<file path="src/rtl/instr_fetch_queue.sv">
// Instruction fetch queue: sequential PC fetch into a DEPTH-entry FIFO of {pc, instr}.
// Redirect flushes the queue and restarts fetch at a word-aligned target.
module instr_fetch_queue #(
   parameter int DEPTH = 4
) (
   input  logic                     clk,
   input  logic                     reset,
   output logic [63:0]              imem_addr,
   input  logic [31:0]              imem_instr,
   output logic                     instr_valid,
   output logic [31:0]              instr,
   output logic [63:0]              instr_pc,
   input  logic                     dec_ready,
   input  logic                     redirect,
   input  logic [63:0]              redirect_pc,
   output logic [$clog2(DEPTH):0]   queue_count
);

   localparam int PW = $clog2(DEPTH);
   localparam int CW = PW + 1;

   logic [63:0]   fetch_pc_q, fetch_pc_d;
   logic [PW-1:0] wr_ptr_q, wr_ptr_d;
   logic [PW-1:0] rd_ptr_q, rd_ptr_d;
   logic [CW-1:0] count_q, count_d;

   logic [63:0]   pc_mem_q    [DEPTH];
   logic [31:0]   instr_mem_q [DEPTH];

   logic full;
   logic push;
   logic pop;

   assign full  = (count_q == CW'(DEPTH));
   assign pop   = instr_valid && dec_ready && !redirect;
   assign push  = !redirect && (!full || pop);

   assign imem_addr   = fetch_pc_q;
   assign instr_valid = (count_q != '0);
   assign instr       = instr_mem_q[rd_ptr_q];
   assign instr_pc    = pc_mem_q[rd_ptr_q];
   assign queue_count = count_q;

   // NOTE: every next-state signal gets a default first so no path leaves it unassigned (no latch).
   always_comb begin
      fetch_pc_d = fetch_pc_q;
      wr_ptr_d   = wr_ptr_q;
      rd_ptr_d   = rd_ptr_q;
      count_d    = count_q;
      if (redirect) begin
         fetch_pc_d = {redirect_pc[63:2], 2'b00};
         wr_ptr_d   = '0;
         rd_ptr_d   = '0;
         count_d    = '0;
      end else begin
         if (push) begin
            fetch_pc_d = fetch_pc_q + 64'd4;
            wr_ptr_d   = wr_ptr_q + 1'b1;
         end
         if (pop) begin
            rd_ptr_d = rd_ptr_q + 1'b1;
         end
         count_d = count_q + CW'(push) - CW'(pop);
      end
   end

   // NOTE: sequential state uses non-blocking assignments so all registers update together.
   always_ff @(posedge clk) begin
      if (reset) begin
         fetch_pc_q <= '0;
         wr_ptr_q   <= '0;
         rd_ptr_q   <= '0;
         count_q    <= '0;
      end else begin
         fetch_pc_q <= fetch_pc_d;
         wr_ptr_q   <= wr_ptr_d;
         rd_ptr_q   <= rd_ptr_d;
         count_q    <= count_d;
      end
   end

   // NOTE: entry storage is not reset; count_q gates visibility, so stale contents are never observed.
   always_ff @(posedge clk) begin
      if (!reset && push) begin
         pc_mem_q[wr_ptr_q]    <= fetch_pc_q;
         instr_mem_q[wr_ptr_q] <= imem_instr;
      end
   end

endmodule

</file>
<file path="config.mk">
export PLATFORM = asap7
export DESIGN_NAME = instr_fetch_queue
export DESIGN_NICKNAME = d
export VERILOG_FILES = /design/src/rtl/instr_fetch_queue.sv
export SDC_FILE = /design/constraint.sdc
export NUM_CORES = 1
export LEC_CHECK = 0
export BUFFER_PORTS_ARGS = -buffer_cell BUFx2_ASAP7_75t_R
export CORE_MARGIN = 2
export CORE_UTILIZATION = 48
export CORNER = WC
export CTS_CLUSTER_DIAMETER = 10
export DETAILED_ROUTE_END_ITERATION = 10
export PLACE_DENSITY_LB_ADDON = 0.3
export SYNTH_ARGS = -nofsm -noshare
export SYNTH_HDL_FRONTEND = slang
export SYNTH_SLANG_ARGS = --single-unit
export TNS_END_PERCENT = 10
</file>
<file path="constraint.sdc">
# times in ps, capacitances in fF
create_clock -name clk -period 670 [get_ports clk]
set_input_delay 100.5 -clock clk [delete_from_list [all_inputs] [get_ports clk]]
set_output_delay 100.5 -clock clk [all_outputs]
set_load 1 [all_outputs]
</file>
<file path="asap7_excerpts/config.mk">
# Some lines of asap7/config.mk
# A value set with ?= is a default, which the design's own settings replace.
export DONT_USE_CELLS          = *x1p*_ASAP7* *xp*_ASAP7*
export DONT_USE_CELLS          += SDF* ICG*
export IO_PLACER_H             ?= M4
export IO_PLACER_V             ?= M5
export MIN_ROUTING_LAYER       ?= M2
export MIN_CLK_ROUTING_LAYER   ?= M4
export MAX_ROUTING_LAYER       ?= M7
</file>
<file path="asap7_excerpts/tech.lef">
# Some lines of asap7/lef/asap7_tech_1x_201209.lef
LAYER M2
  TYPE ROUTING ;
  DIRECTION HORIZONTAL ;
  WIDTH 0.018 ;
  PITCH 0.045 0.036 ;
END M2
LAYER M3
  TYPE ROUTING ;
  DIRECTION VERTICAL ;
  PITCH 0.036 ;
  WIDTH 0.018 ;
END M3
LAYER M4
  TYPE ROUTING ;
  DIRECTION HORIZONTAL ;
  PITCH 0.048 ;
  WIDTH 0.024 ;
END M4
LAYER M5
  TYPE ROUTING ;
  DIRECTION VERTICAL ;
  PITCH 0.048 ;
  WIDTH 0.024 ;
END M5
LAYER M6
  TYPE ROUTING ;
  DIRECTION HORIZONTAL ;
  PITCH 0.064 ;
  WIDTH 0.032 ;
END M6
LAYER M7
  TYPE ROUTING ;
  DIRECTION VERTICAL ;
  PITCH 0.064 ;
  WIDTH 0.032 ;
  TYPE ROUTING ;
  DIRECTION VERTICAL ;
END M7
# Some lines of asap7/lef/asap7sc7p5t_28_R_1x_220121a.lef
SITE asap7sc7p5t
  CLASS CORE ;
  SIZE 0.054 BY 0.270 ;
END asap7sc7p5t
</file>
<file path="asap7_excerpts/setRC.tcl">
# Some lines of asap7/setRC.tcl
# Resistance in kohm and capacitance in fF, per um of wire. Final timing uses extracted values instead.
set_layer_rc -layer M2 -resistance 4.62311E-02 -capacitance 1.84542E-01
set_layer_rc -layer M3 -resistance 3.63251E-02 -capacitance 1.53955E-01
set_layer_rc -layer M4 -resistance 2.03083E-02 -capacitance 1.89434E-01
set_layer_rc -layer M5 -resistance 1.93005E-02 -capacitance 1.71593E-01
set_layer_rc -layer M6 -resistance 1.18619E-02 -capacitance 1.76146E-01
set_layer_rc -layer M7 -resistance 1.25311E-02 -capacitance 1.47030E-01
set_wire_rc -signal -resistance 3.23151E-02 -capacitance 1.73323E-01
set_wire_rc -clock -resistance 5.13971E-02 -capacitance 1.44549E-01
</file>
<file path="asap7_excerpts/cells.lib">
/* An excerpt, not the whole library; the values are those that the flow read. Cells: for some kinds
   of gate, the type with the most instances after synthesis of run 1. It also covers part of the
   worst setup path after layout of run 1. Delay tables are given for some arcs of that path. The
   other tables are samples, cut to their first index points. Units and nominal conditions, the same
   in each file, are given once. Other cells, attributes and tables are omitted. */
/* asap7/lib/NLDM/asap7sc7p5t_AO_RVT_SS_nldm_211120.lib.gz */
library (asap7sc7p5t_AO_RVT_SS_nldm_211120) {
  delay_model : table_lookup;
  capacitive_load_unit (1,ff);
  leakage_power_unit : "1pW";
  time_unit : "1ps";
  voltage_unit : "1V";
  nom_temperature : 100;
  nom_voltage : 0.63;
  operating_conditions (PVT_0P63V_100C) {
    process : 1;
    temperature : 100;
    voltage : 0.63;
  }
  power_lut_template (power_template_7x7_x1) {
    variable_1 : input_transition_time;
    variable_2 : total_output_net_capacitance;
  }
  cell (AO21x1_ASAP7_75t_R) {
    area : 0.08748;
    leakage_power () {
      value : 1595.57;
    }
    pin (Y) {
      direction : output;
      function : "(A1 * A2) + (B)";
      max_capacitance : 46.08;
      internal_power () {
        related_pin : "B";
        when : "(!A1 * !A2)";
        rise_power (power_template_7x7_x1) {
          index_1 ("5, 10");
          index_2 ("0.72, 1.44, 2.88");
          values ( \
            "0.0825674, 0.085276, 0.087346", \
            "0.0801757, 0.0829891, 0.0852547" \
          );
        }
      }
    }
    pin (A1) {
      direction : input;
      capacitance : 0.514506;
      rise_capacitance : 0.514506;
      fall_capacitance : 0.50706;
    }
    pin (A2) {
      direction : input;
      capacitance : 0.528252;
      rise_capacitance : 0.528014;
      fall_capacitance : 0.528252;
    }
    pin (B) {
      direction : input;
      capacitance : 0.529141;
      rise_capacitance : 0.525341;
      fall_capacitance : 0.529141;
    }
  }
}
/* asap7/lib/NLDM/asap7sc7p5t_INVBUF_RVT_SS_nldm_220122.lib.gz */
library (asap7sc7p5t_INVBUF_RVT_SS_nldm_211120) {
  lu_table_template (delay_template_7x7_x1) {
    variable_1 : input_net_transition;
    variable_2 : total_output_net_capacitance;
  }
  cell (BUFx2_ASAP7_75t_R) {
    area : 0.0729;
    leakage_power () {
      value : 1885.9;
    }
    pin (Y) {
      direction : output;
      function : "A";
      max_capacitance : 92.16;
      timing () {
        related_pin : "A";
        timing_sense : positive_unate;
        timing_type : combinational;
        cell_fall (delay_template_7x7_x1) {
          index_1 ("5, 10, 20, 40, 80, 160, 320");
          index_2 ("1.44, 2.88, 5.76, 11.52, 23.04, 46.08, 92.16");
          values ( \
            "27.6902, 32.3373, 40.2369, 54.6986, 82.7959, 138.678, 250.223", \
            "29.3422, 33.9744, 41.8852, 56.3616, 84.4575, 140.361, 251.908", \
            "32.9584, 37.607, 45.5072, 60.0092, 88.1342, 144.035, 255.588", \
            "39.9892, 44.6455, 52.5143, 66.8659, 94.9252, 150.788, 262.339", \
            "51.0861, 56.051, 64.2226, 78.8034, 106.827, 162.144, 273.686", \
            "65.5947, 71.0918, 79.6918, 94.6481, 122.853, 178.479, 288.892", \
            "84.2326, 90.3932, 99.7744, 115.247, 143.56, 199.475, 310.949" \
          );
        }
      }
    }
    pin (A) {
      direction : input;
      capacitance : 0.5065;
      rise_capacitance : 0.5065;
      fall_capacitance : 0.506375;
    }
  }
  cell (INVx1_ASAP7_75t_R) {
    area : 0.04374;
    leakage_power () {
      value : 707.158;
    }
    pin (Y) {
      direction : output;
      function : "!A";
      max_capacitance : 46.08;
    }
    pin (A) {
      direction : input;
      capacitance : 0.578766;
      rise_capacitance : 0.578766;
      fall_capacitance : 0.578112;
    }
  }
}
/* asap7/lib/NLDM/asap7sc7p5t_OA_RVT_SS_nldm_211120.lib.gz */
library (asap7sc7p5t_OA_RVT_SS_nldm_211120) {
  lu_table_template (delay_template_7x7_x1) {
    variable_1 : input_net_transition;
    variable_2 : total_output_net_capacitance;
  }
  cell (OA211x2_ASAP7_75t_R) {
    area : 0.11664;
    pin (Y) {
      direction : output;
      function : "(A1 * B * C) + (A2 * B * C)";
      max_capacitance : 92.16;
      timing () {
        related_pin : "A1";
        timing_sense : positive_unate;
        timing_type : combinational;
        cell_fall (delay_template_7x7_x1) {
          index_1 ("5, 10, 20, 40, 80, 160, 320");
          index_2 ("1.44, 2.88, 5.76, 11.52, 23.04, 46.08, 92.16");
          values ( \
            "48.7493, 54.8439, 64.547, 80.7502, 109.99, 166.318, 278.167", \
            "49.9649, 56.0692, 65.7736, 81.9416, 111.195, 167.538, 279.357", \
            "52.2261, 58.3237, 67.9616, 84.1614, 113.373, 169.702, 281.57", \
            "56.8861, 62.9885, 72.6912, 88.8438, 118.083, 174.419, 286.267", \
            "65.9658, 72.1268, 81.8807, 97.9023, 127.023, 183.384, 295.138", \
            "79.7234, 86.2773, 96.5354, 113.163, 142.785, 199.203, 310.913", \
            "99.7409, 106.917, 117.877, 135.451, 165.633, 221.99, 334.234" \
          );
        }
      }
    }
    pin (A1) {
      direction : input;
      capacitance : 0.452518;
      rise_capacitance : 0.450054;
      fall_capacitance : 0.452518;
    }
    pin (A2) {
      direction : input;
      capacitance : 0.481403;
      rise_capacitance : 0.481403;
      fall_capacitance : 0.480953;
    }
    pin (B) {
      direction : input;
      capacitance : 0.364942;
      rise_capacitance : 0.364942;
      fall_capacitance : 0.359935;
    }
    pin (C) {
      direction : input;
      capacitance : 0.375156;
      rise_capacitance : 0.375156;
      fall_capacitance : 0.368269;
    }
  }
}
/* asap7/lib/NLDM/asap7sc7p5t_SEQ_RVT_SS_nldm_220123.lib */
library (asap7sc7p5t_SEQ_RVT_SS_nldm_220123) {
  power_lut_template (passive_power_template_7x1) {
    variable_1 : input_transition_time;
  }
  cell (DFFHQNx1_ASAP7_75t_R) {
    area : 0.2916;
    leakage_power () {
      value : 3148.24;
    }
    pin (QN) {
      direction : output;
      function : "IQN";
      max_capacitance : 46.08;
    }
    pin (CLK) {
      direction : input;
      capacitance : 0.446638;
      rise_capacitance : 0.446567;
      fall_capacitance : 0.446638;
      internal_power () {
        when : "(!D * !QN)";
        fall_power (passive_power_template_7x1) {
          index_1 ("5, 10, 20");
          values ( \
            "0.451302, 0.449199, 0.445102" \
          );
        }
      }
    }
    pin (D) {
      direction : input;
      capacitance : 0.524726;
      rise_capacitance : 0.524726;
      fall_capacitance : 0.518657;
    }
    ff (IQN,IQNN) {
      clocked_on : "CLK";
      next_state : "!D";
    }
  }
}
</file>
-- Yosys cells after proc, flatten, opt, wreduce, memory -nomap -nowiden
Memory sizes are Yosys's and may differ from the RTL's. A register that Yosys moved wholly into a read port is not among the register bits.
Cells that the tools add are included.
- memory bits (writable): 384
- word-level logic and storage cells: 32
- output and inout bits: 164
- flip-flop bits (word level): 71
- memories: 2
- input port bits: 100
- add/sub/neg operators: 5
- equality and inequality tests: 1
- reduce and logical (&&, ||, !) cells: 11
- multiplexer cells: 8
- memory list (memory ; words ; bits a word ; rd ports ; clocked after memory_dff ; wr ports ; RTL line ; RTL):
    pc_mem_q ; 4 ; 64 ; 1 ; 1 ; 1 ; 27 ; logic [63:0] pc_mem_q [DEPTH];
    instr_mem_q ; 4 ; 32 ; 1 ; 1 ; 1 ; 28 ; logic [31:0] instr_mem_q [DEPTH];
- operators with widths (operator ; count):
    2-to-1 mux 64 bit ; 2
    adder 64 x 3 -> 64 bit (second input constant) ; 1
    2-to-1 mux 2 bit ; 4
    adder 2 x 1 -> 2 bit (second input constant) ; 2
    logical AND 1 bit ; 4
    adder 3 x 1 -> 3 bit ; 1
    equality test 3 bit (second input constant) ; 1
    zero test 1 bit ; 3
    nonzero test 3 bit ; 1
    subtractor 3 x 1 -> 3 bit ; 1
    2-to-1 mux 1 bit ; 2
    nonzero test 2 bit ; 1
    OR reduction 2 bit ; 1
    logical OR 1 bit ; 1

-- Logic depth before layout (Yosys ltp)
Gate-level depths: netlist of run 1.
- depth in word-level cells: 8
- depth in mapped cells: 9

-- Worst setup path after synthesis of run 1
OpenSTA, ideal clock, no wires.
- path kind: reg-to-reg
- from: register fetch_pc_q[17] (netlist: imem_addr[17])
- to: register fetch_pc_q[58] (netlist: imem_addr[58])
- setup slack: 160.4 ps
- cell stages (with the launch flop): 9
- data arrival time: 501.4 ps
- library setup time: 8.2 ps
- cells stage by stage: DFFHQNx1 BUFx6f OR4x1 OR5x1 OR4x1 BUFx6f OR4x1 AO32x1 BUFx3
- cells in the longest elaborated chain, start to end: 3
- ends and longest elaborated chain (what ; RTL line ; RTL):
    start, declared ; 22 ; logic [63:0] fetch_pc_q, fetch_pc_d;
    start signal, assigned ; 75 ; fetch_pc_q <= fetch_pc_d;
    adder 64 x 3 -> 64 bit ; 57 ; fetch_pc_d = fetch_pc_q + 64'd4;
    2-to-1 mux 64 bit ; 56 ; if (push) begin
    2-to-1 mux 64 bit ; 50 ; if (redirect) begin
No other way between the ends. The select of a mux whose other input is x is not followed.
A chain may end at the register's enable or synchronous reset.

-- Use of the excerpt's cells after synthesis of run 1
- cells by type (library cell ; count ; area (um^2)):
    DFFHQNx1 ; 447 ; 130.345
    AO21x1 ; 339 ; 29.656
    BUFx2 ; 271 ; 19.756
    INVx1 ; 263 ; 11.504
    OA211x2 ; 104 ; 12.131
    types not in the excerpt (32) ; 1233 ; 120.912
    total ; 2657 ; 324.303

-- Cell delays on the worst setup path of the routed design of run 1
Loads are pin plus wire capacitance. Wire resistance can move a delay away from a plain table lookup.
- path kind: reg-to-output
- launch clock arrival: 145.9 ps
- arc by arc (library cell ; timing arc ; edges ; wire delay to the input (ps) ; input transition (ps) ; load capacitance (fF) ; cell delay (ps)):
    DFFHQNx3 ; CLK -> QN ; rise -> fall ; 0.0 ; 23.5 ; 4.02 ; 120.7
    BUFx6f ; A -> Y ; fall -> fall ; 0.3 ; 57.4 ; 9.18 ; 45.2
    BUFx6f ; A -> Y ; fall -> fall ; 4.6 ; 30.2 ; 46.35 ; 50.5
    OA211x2 ; A1 -> Y ; fall -> fall ; 38.7 ; 148.6 ; 0.66 ; 74.2
    AO21x1 ; B -> Y ; fall -> fall ; 0.0 ; 22.5 ; 1.51 ; 40.4
    BUFx2 ; A -> Y ; fall -> fall ; 0.3 ; 27.0 ; 1.49 ; 35.5
- data arrival time: 556.6 ps
- required time: 569.5 ps
- setup slack: 12.9 ps

==> results of run 1 <==
[through the flow]
stage | TNS (ps) | total power (uW) | utilization
after global routing | -0.08199 | 1704 | 0.5301
after global placement | 0 | 1149 | 0.5050
after floorplan | 0 | 1086 | -
final | 0 | 1660 | 0.5301
after detailed placement | 0 | 1156 | 0.5050
after CTS | 0 | 1666 | 0.5299
[worst min path at each step]
stage                    start               to  slack (ps)  cells past startpoint
6_report       redirect_pc[23]    imem_addr[23]           9                      3
5_1_grt        redirect_pc[16]    imem_addr[16]           1                      3
4_1_cts        redirect_pc[21]    imem_addr[21]           2                      3
3_5_place_dp   pc_mem_q[2][23]  pc_mem_q[2][23]          81                      1
3_3_place_gp   pc_mem_q[2][25]  pc_mem_q[2][25]          80                      1
2_1_floorplan  pc_mem_q[2][16]  pc_mem_q[2][16]          79                      1
[cell usage after synthesis (all sizes together) (3+ instances only)]
library cell,n,share of area
AND2,208,0.056
AND3,28,0.0076
AND4,5,0.0016
AO21,339,0.091
AO221,5,0.0022
AO31,6,0.0043
AO32,61,0.022
AOI21,125,0.045
AOI22,3,0.0013
BUF,286,0.066
DFFHQN,447,0.40
INV,263,0.035
NAND2,242,0.065
NOR2,206,0.056
NOR3,9,0.0045
OA21,141,0.044
OA211,104,0.037
OAI21,20,0.0072
OR2,23,0.0062
OR3,48,0.013
OR4,52,0.017
OR5,14,0.0051
XNOR2,10,0.0049
[worst max-delay path, cell delays in order (launching register included)]
cell	delay, ps
DFFHQNx3	121
BUFx6f	45
BUFx6f	51
OA211x2	74
AO21x1	40
BUFx2	35
[routing by layer]
layer,wire (um),vias up,global-route usage
M5,295,0,0.02236
M6,0,0,0
M4,958,237,0.03000
M7,0,-,0
M3,3871,1538,0.2149
M2,2911,12750,0.2313
M1,-,8989,-
[sequential cells by signal, summed over array words and instances, names as in the netlist, named ones only]
name / flops
imem_addr: 62
instr_mem_q: 128
pc_mem_q: 248
queue_count: 3
rd_ptr_q: 2
wr_ptr_q: 2
[power by group]
group	leakage, uW	internal, uW	switching (uW)	total, uW
sequential	1.34	775	71.3	848
combinational	2.91	164	123	290
clock	0.263	279	244	522
total	4.51	1220	438	1660
[cell families after synthesis]
group,synth area share
buf+inv,0.1011
xor+xnor,0.005440
compound gates,0.2594
other cells,0.0001349
flops,0.4019
simple gates,0.2320
[area by class of cell]
class,count,area share
Inverter,263,0.03285
Clock inverter,13,0.007861
Clock buffer,39,0.03049
Tie cell,4,0.0004965
Sequential cell,447,0.3700
Timing Repair Buffer,371,0.08134
Multi-Input combinational cell,1660,0.4572
Tap cell,238,0.01969
[repair_timing]
action / 4_1_cts / 5_1_grt
pin swaps: 0 / 2
setup buffers: 4 / 0
gates resized for setup: 0 / 1
hold buffers: 37 / 1
endpoints found under the setup margin: 34 / 20
hold endpoints to repair: 69 / 1
==> results by group, run 1 <==
Outcome
  • Status: completed

Critical path
  • Critical path startpoint category: flop
  • Crit Path Class: flop to primary output
  • Setup crit end: instr_pc[36]
  • Reg2reg setup slack: 93 ps
  • Worst Path Arrival: 557 ps
  • CP Capture Type: primary output
  • End of the worst register-to-register path: imem_addr[58]
  • Crit Path Max Fanout: 53
  • FF-to-FF path depth: 5
  • R2r startpoint: imem_addr[16]
  • Worst EP required: 570 ps

Timing
  • Unrepaired setup endpoints after global routing: true
  • Final WS setup: 12.85 ps
  • Share of the clock period used by the worst path: 0.9808
  • Achievable Freq: 1.522 GHz
  • Fin Hold WS: 9.246 ps
  • Clk_skew: 22.73 ps
  • Final Slew Violations: 0
  • Tmin final: 657.1 ps
  • Final hold viol count: 0
  • Worst Tran Pin Value: 260.3 ps
  • Slew HR: 0.1866
  • Final setup fails: 0

Placed design
  • DP HPWL: 5.509 mm
  • Dpl cell area: 335.7 um^2
  • Buffers on Ports: 257
  • Placed instance count: 2,941
  • Final GP Congestion: 0.5787
  • Worst slack, placed: 108.2 ps

Yosys
  • Synthesized area per cell: 0.1221 um^2
  • YS warnings: 1
  • Ys async rst share: 0
  • Sequential fraction of the synthesis area: 0.4019
  • Yosys cell types: 37
  • Main synth FF type: DFFHQNx1
  • Mapped Area: 324.3 um^2
  • Yosys reg bits: 447
  • Gate count of the mapped netlist: 2,657

Clock tree
  • Deepest clock path buffer count: 3
  • CTS Buf Count: 29
  • Register clock-pin slew on the reported worst setup and hold paths: 28 ps
  • CTS tree: done
  • Latest clock arrival within the worst-skew pair: 152 ps
  • CTS root buffer: BUFx8
  • H-tree depth: 1
  • Clock Sink Count: 447

Hold path
  • HP Class: input port to flop

Floorplan
  • Starting Density: 0.4878
  • Area of the die: 899.5 um^2
  • IO Pins: 264
  • Chip Width: 29.99 um
  • Row cnt: 95
  • Placeable Area: 664.8 um^2
  • DIE HEIGHT: 29.99 um

Routing
  • Via/cell ratio: 7.749
  • DRC viols: 0
  • Antenna Nets Post-Route: 0
  • Wirelength, routed: 8.035 mm
  • WL per Instance: 2.647 um
  • DRT Pass-1 Iters: 4
  • Vias: 23,520
  • Number of DRC markers in iteration 0: 514

Finish
  • Most frequent cells in the layout: DFFHQNx1, AO21x1, BUFx2
  • Nets: 2,876
  • N_diodes: 0
  • Area added between synthesis and finish: 8.668%
  • Design area: 352.4 um^2
  • Reg area: 130.4 um^2
  • Fill cells: 3,381
  • Fraction of final layout cells sized beyond drive strength 1: 0.3318
  • Non-filler cells, final: 3,035
  • Most common cell after layout, fill and taps aside: DFFHQNx1
  • Multi-input gate area: 161.1 um^2

Global route
  • First-pass GRT wire length: 11.98 mm
  • Grt ovf: 0
  • GRT Total Usage: 0.1028
  • Vias in the first global route: 21,390
  • Largest net degree at the start of global routing: 95

Power
  • Power Density: 4712 nW/um^2
  • Max VDD drop: 2.121 mV
  • Leakage power: 4.514 uW

Job
  • Max cap viols: 0
(Power assumes the default switching activity.)
==> run 2: changes to the inputs <==
--- a/config.mk
+++ b/config.mk
@@ -11,7 +11,7 @@
 export CORNER = WC
 export CTS_CLUSTER_DIAMETER = 10
 export DETAILED_ROUTE_END_ITERATION = 10
-export PLACE_DENSITY_LB_ADDON = 0.3
+export PLACE_DENSITY_LB_ADDON = 0.2
 export SYNTH_ARGS = -nofsm -noshare
 export SYNTH_HDL_FRONTEND = slang
 export SYNTH_SLANG_ARGS = --single-unit
==> run 2 against run 1 <==
Utilization grew 0.057 points; hold slack lost 2.3 ps; final area up 0.11%; routed wire length decreased by 0.30%; final cell count decreased by 0.16%.
==> results by group, run 2 (synthesis gave the netlist of run 1 again) <==
Job
  • Max cap viols: 0

Timing
  • Final WS setup: 12.98 ps
  • Worst Tran Pin Value: 265.8 ps
  • Slew HR: 0.1695
  • Share of the clock period used by the worst path: 0.9806
  • Achievable Freq: 1.522 GHz
  • Final Slew Violations: 0
  • Clk_skew: 18.83 ps
  • Final hold viol count: 0
  • Final setup fails: 0
  • Fin Hold WS: 6.978 ps
  • Unrepaired setup endpoints after global routing: false
  • Tmin final: 657.0 ps

Critical path
  • R2r startpoint: queue_count[0]
  • End of the worst register-to-register path: pc_mem_q[2][42]
  • Worst EP required: 570 ps
  • FF-to-FF path depth: 6
  • Reg2reg setup slack: 95 ps
  • Critical path startpoint category: flop
  • Worst Path Arrival: 557 ps
  • CP Capture Type: primary output
  • Crit Path Max Fanout: 52
  • Crit Path Class: flop to primary output

Power
  • Power Density: 4754 nW/um^2
  • Pwr Total: 1677 uW
  • Max VDD drop: 2.739 mV
  • Leakage power: 4.516 uW

Routing
  • DR WL M4: 822 um
  • DRT Pass-1 Iters: 4
  • Post-route M2 wirelength: 3.111 mm
  • DRC viols: 0
  • Number of DRC markers in iteration 0: 500
  • Via/cell ratio: 7.697
  • Vias: 23,320
  • WL per Instance: 2.644 um
  • Antenna Nets Post-Route: 0
  • Routed wl M3: 3.804 mm
  • Wirelength, routed: 8.011 mm

Floorplan
  • DIE HEIGHT: 29.99 um
  • Row cnt: 95
  • Chip Width: 29.99 um
  • Placeable Area: 664.8 um^2
  • Area of the die: 899.5 um^2
  • IO Pins: 264
  • Starting Density: 0.4878

Global route
  • Vias in the first global route: 21,010
  • Largest net degree at the start of global routing: 95
  • Grt ovf: 0
  • First-pass GRT wire length: 11.92 mm
  • GRT Total Usage: 0.1026

Finish
  • Area added between synthesis and finish: 8.785%
  • Non-filler cells, final: 3,030
  • Nets: 2,871
  • Final Util: 0.5306
  • N_diodes: 0
  • Largest reg by FF count: pc_mem_q
  • Most frequent cells in the layout: DFFHQNx1, BUFx2, AO21x1
  • Max reg flops: 248
  • Most common cell after layout, fill and taps aside: DFFHQNx1
  • Fraction of final layout cells sized beyond drive strength 1: 0.3306

Clock tree
  • Clock Sink Count: 447
  • Latest clock arrival within the worst-skew pair: 149 ps
  • CTS Buf Count: 28
  • Deepest clock path buffer count: 3
  • H-tree depth: 1
  • CTS tree: done
  • Register clock-pin slew on the reported worst setup and hold paths: 24 ps
  • CTS root buffer: BUFx8

Hold path
  • Hold Crit Start: redirect_pc[18]
  • Hold EP: imem_addr[18]
  • HP Class: input port to flop
  • Hold path cells: 3

Placed design
  • Worst slack, placed: 85.11 ps
  • Final GP Congestion: 0.5667
  • DP HPWL: 5.428 mm
  • Placed instance count: 2,938
  • Buffers on Ports: 257

Outcome
  • Status: completed
## run 2: through the flow
| step | cell area, um^2 | setup TNS (ps) |
|---|---|---|
| 6_report | 352.8 | 0 |
| 5_1_grt | 352.8 | 0 |
| 4_1_cts | 352.3 | -630.2 |
| 3_5_place_dp | 335.3 | 0 |
| 3_3_place_gp | 335.3 | 0 |
| 2_1_floorplan | 324.4 | 0 |
## run 2: repair_timing
action / CTS / global route
hold endpoints to repair: 69 / 0
gates cloned: 0 / 0
gates resized for setup: 2 / 5
hold buffers: 37 / 0
setup buffers: 0 / 4
endpoints found under the setup margin: 50 / 81
## run 2: worst max-delay path by stage
stage	end	slack, ps	cells after the start
CTS	instr[1]	-22	5
detailed placement	instr_mem_q[0][8]	85	7
finish	instr_pc[36]	13	5
global route	instr_pc[36]	1	5
floorplan	imem_addr[58]	160	8
global placement	instr_mem_q[0][9]	87	7
## run 2: power breakdown
part           internal [uW]  switching [uW]  total [uW]  leakage (uW)
logic                    164             122         290          2.90
clock network            302             238         540         0.274
registers                775            70.6         847          1.34
total                   1240             431        1680          4.52
## run 2: metal layers
| layer | track usage | vias up | share of wire |
|---|---|---|---|
| M7 | 0 | - | 0 |
| M6 | 0 | 0 | 0 |
| M5 | 0.02008 | 2 | 0.034 |
| M4 | 0.02817 | 216 | 0.10 |
| M3 | 0.2097 | 1321 | 0.47 |
| M2 | 0.2405 | 12800 | 0.39 |
| M1 | - | 8980 | - |
## run 2: cell type report
type / count / area [um^2]
timing repair buffer: 367 / 28.26
fill: 3464 / 312.1
tie: 4 / 0.1750
multi-input combinational: 1660 / 161.1
tap: 238 / 6.940
clock buffer: 42 / 11.74
clock inverter: 9 / 2.566
inverter: 263 / 11.58
sequential: 447 / 130.4
## run 2: critical path: stages, from the launching register on
cell,delay [ps]
DFFHQNx3,110
BUFx6f,46
BUFx8,69
OA211x2,73
AO21x1,41
BUFx2,36
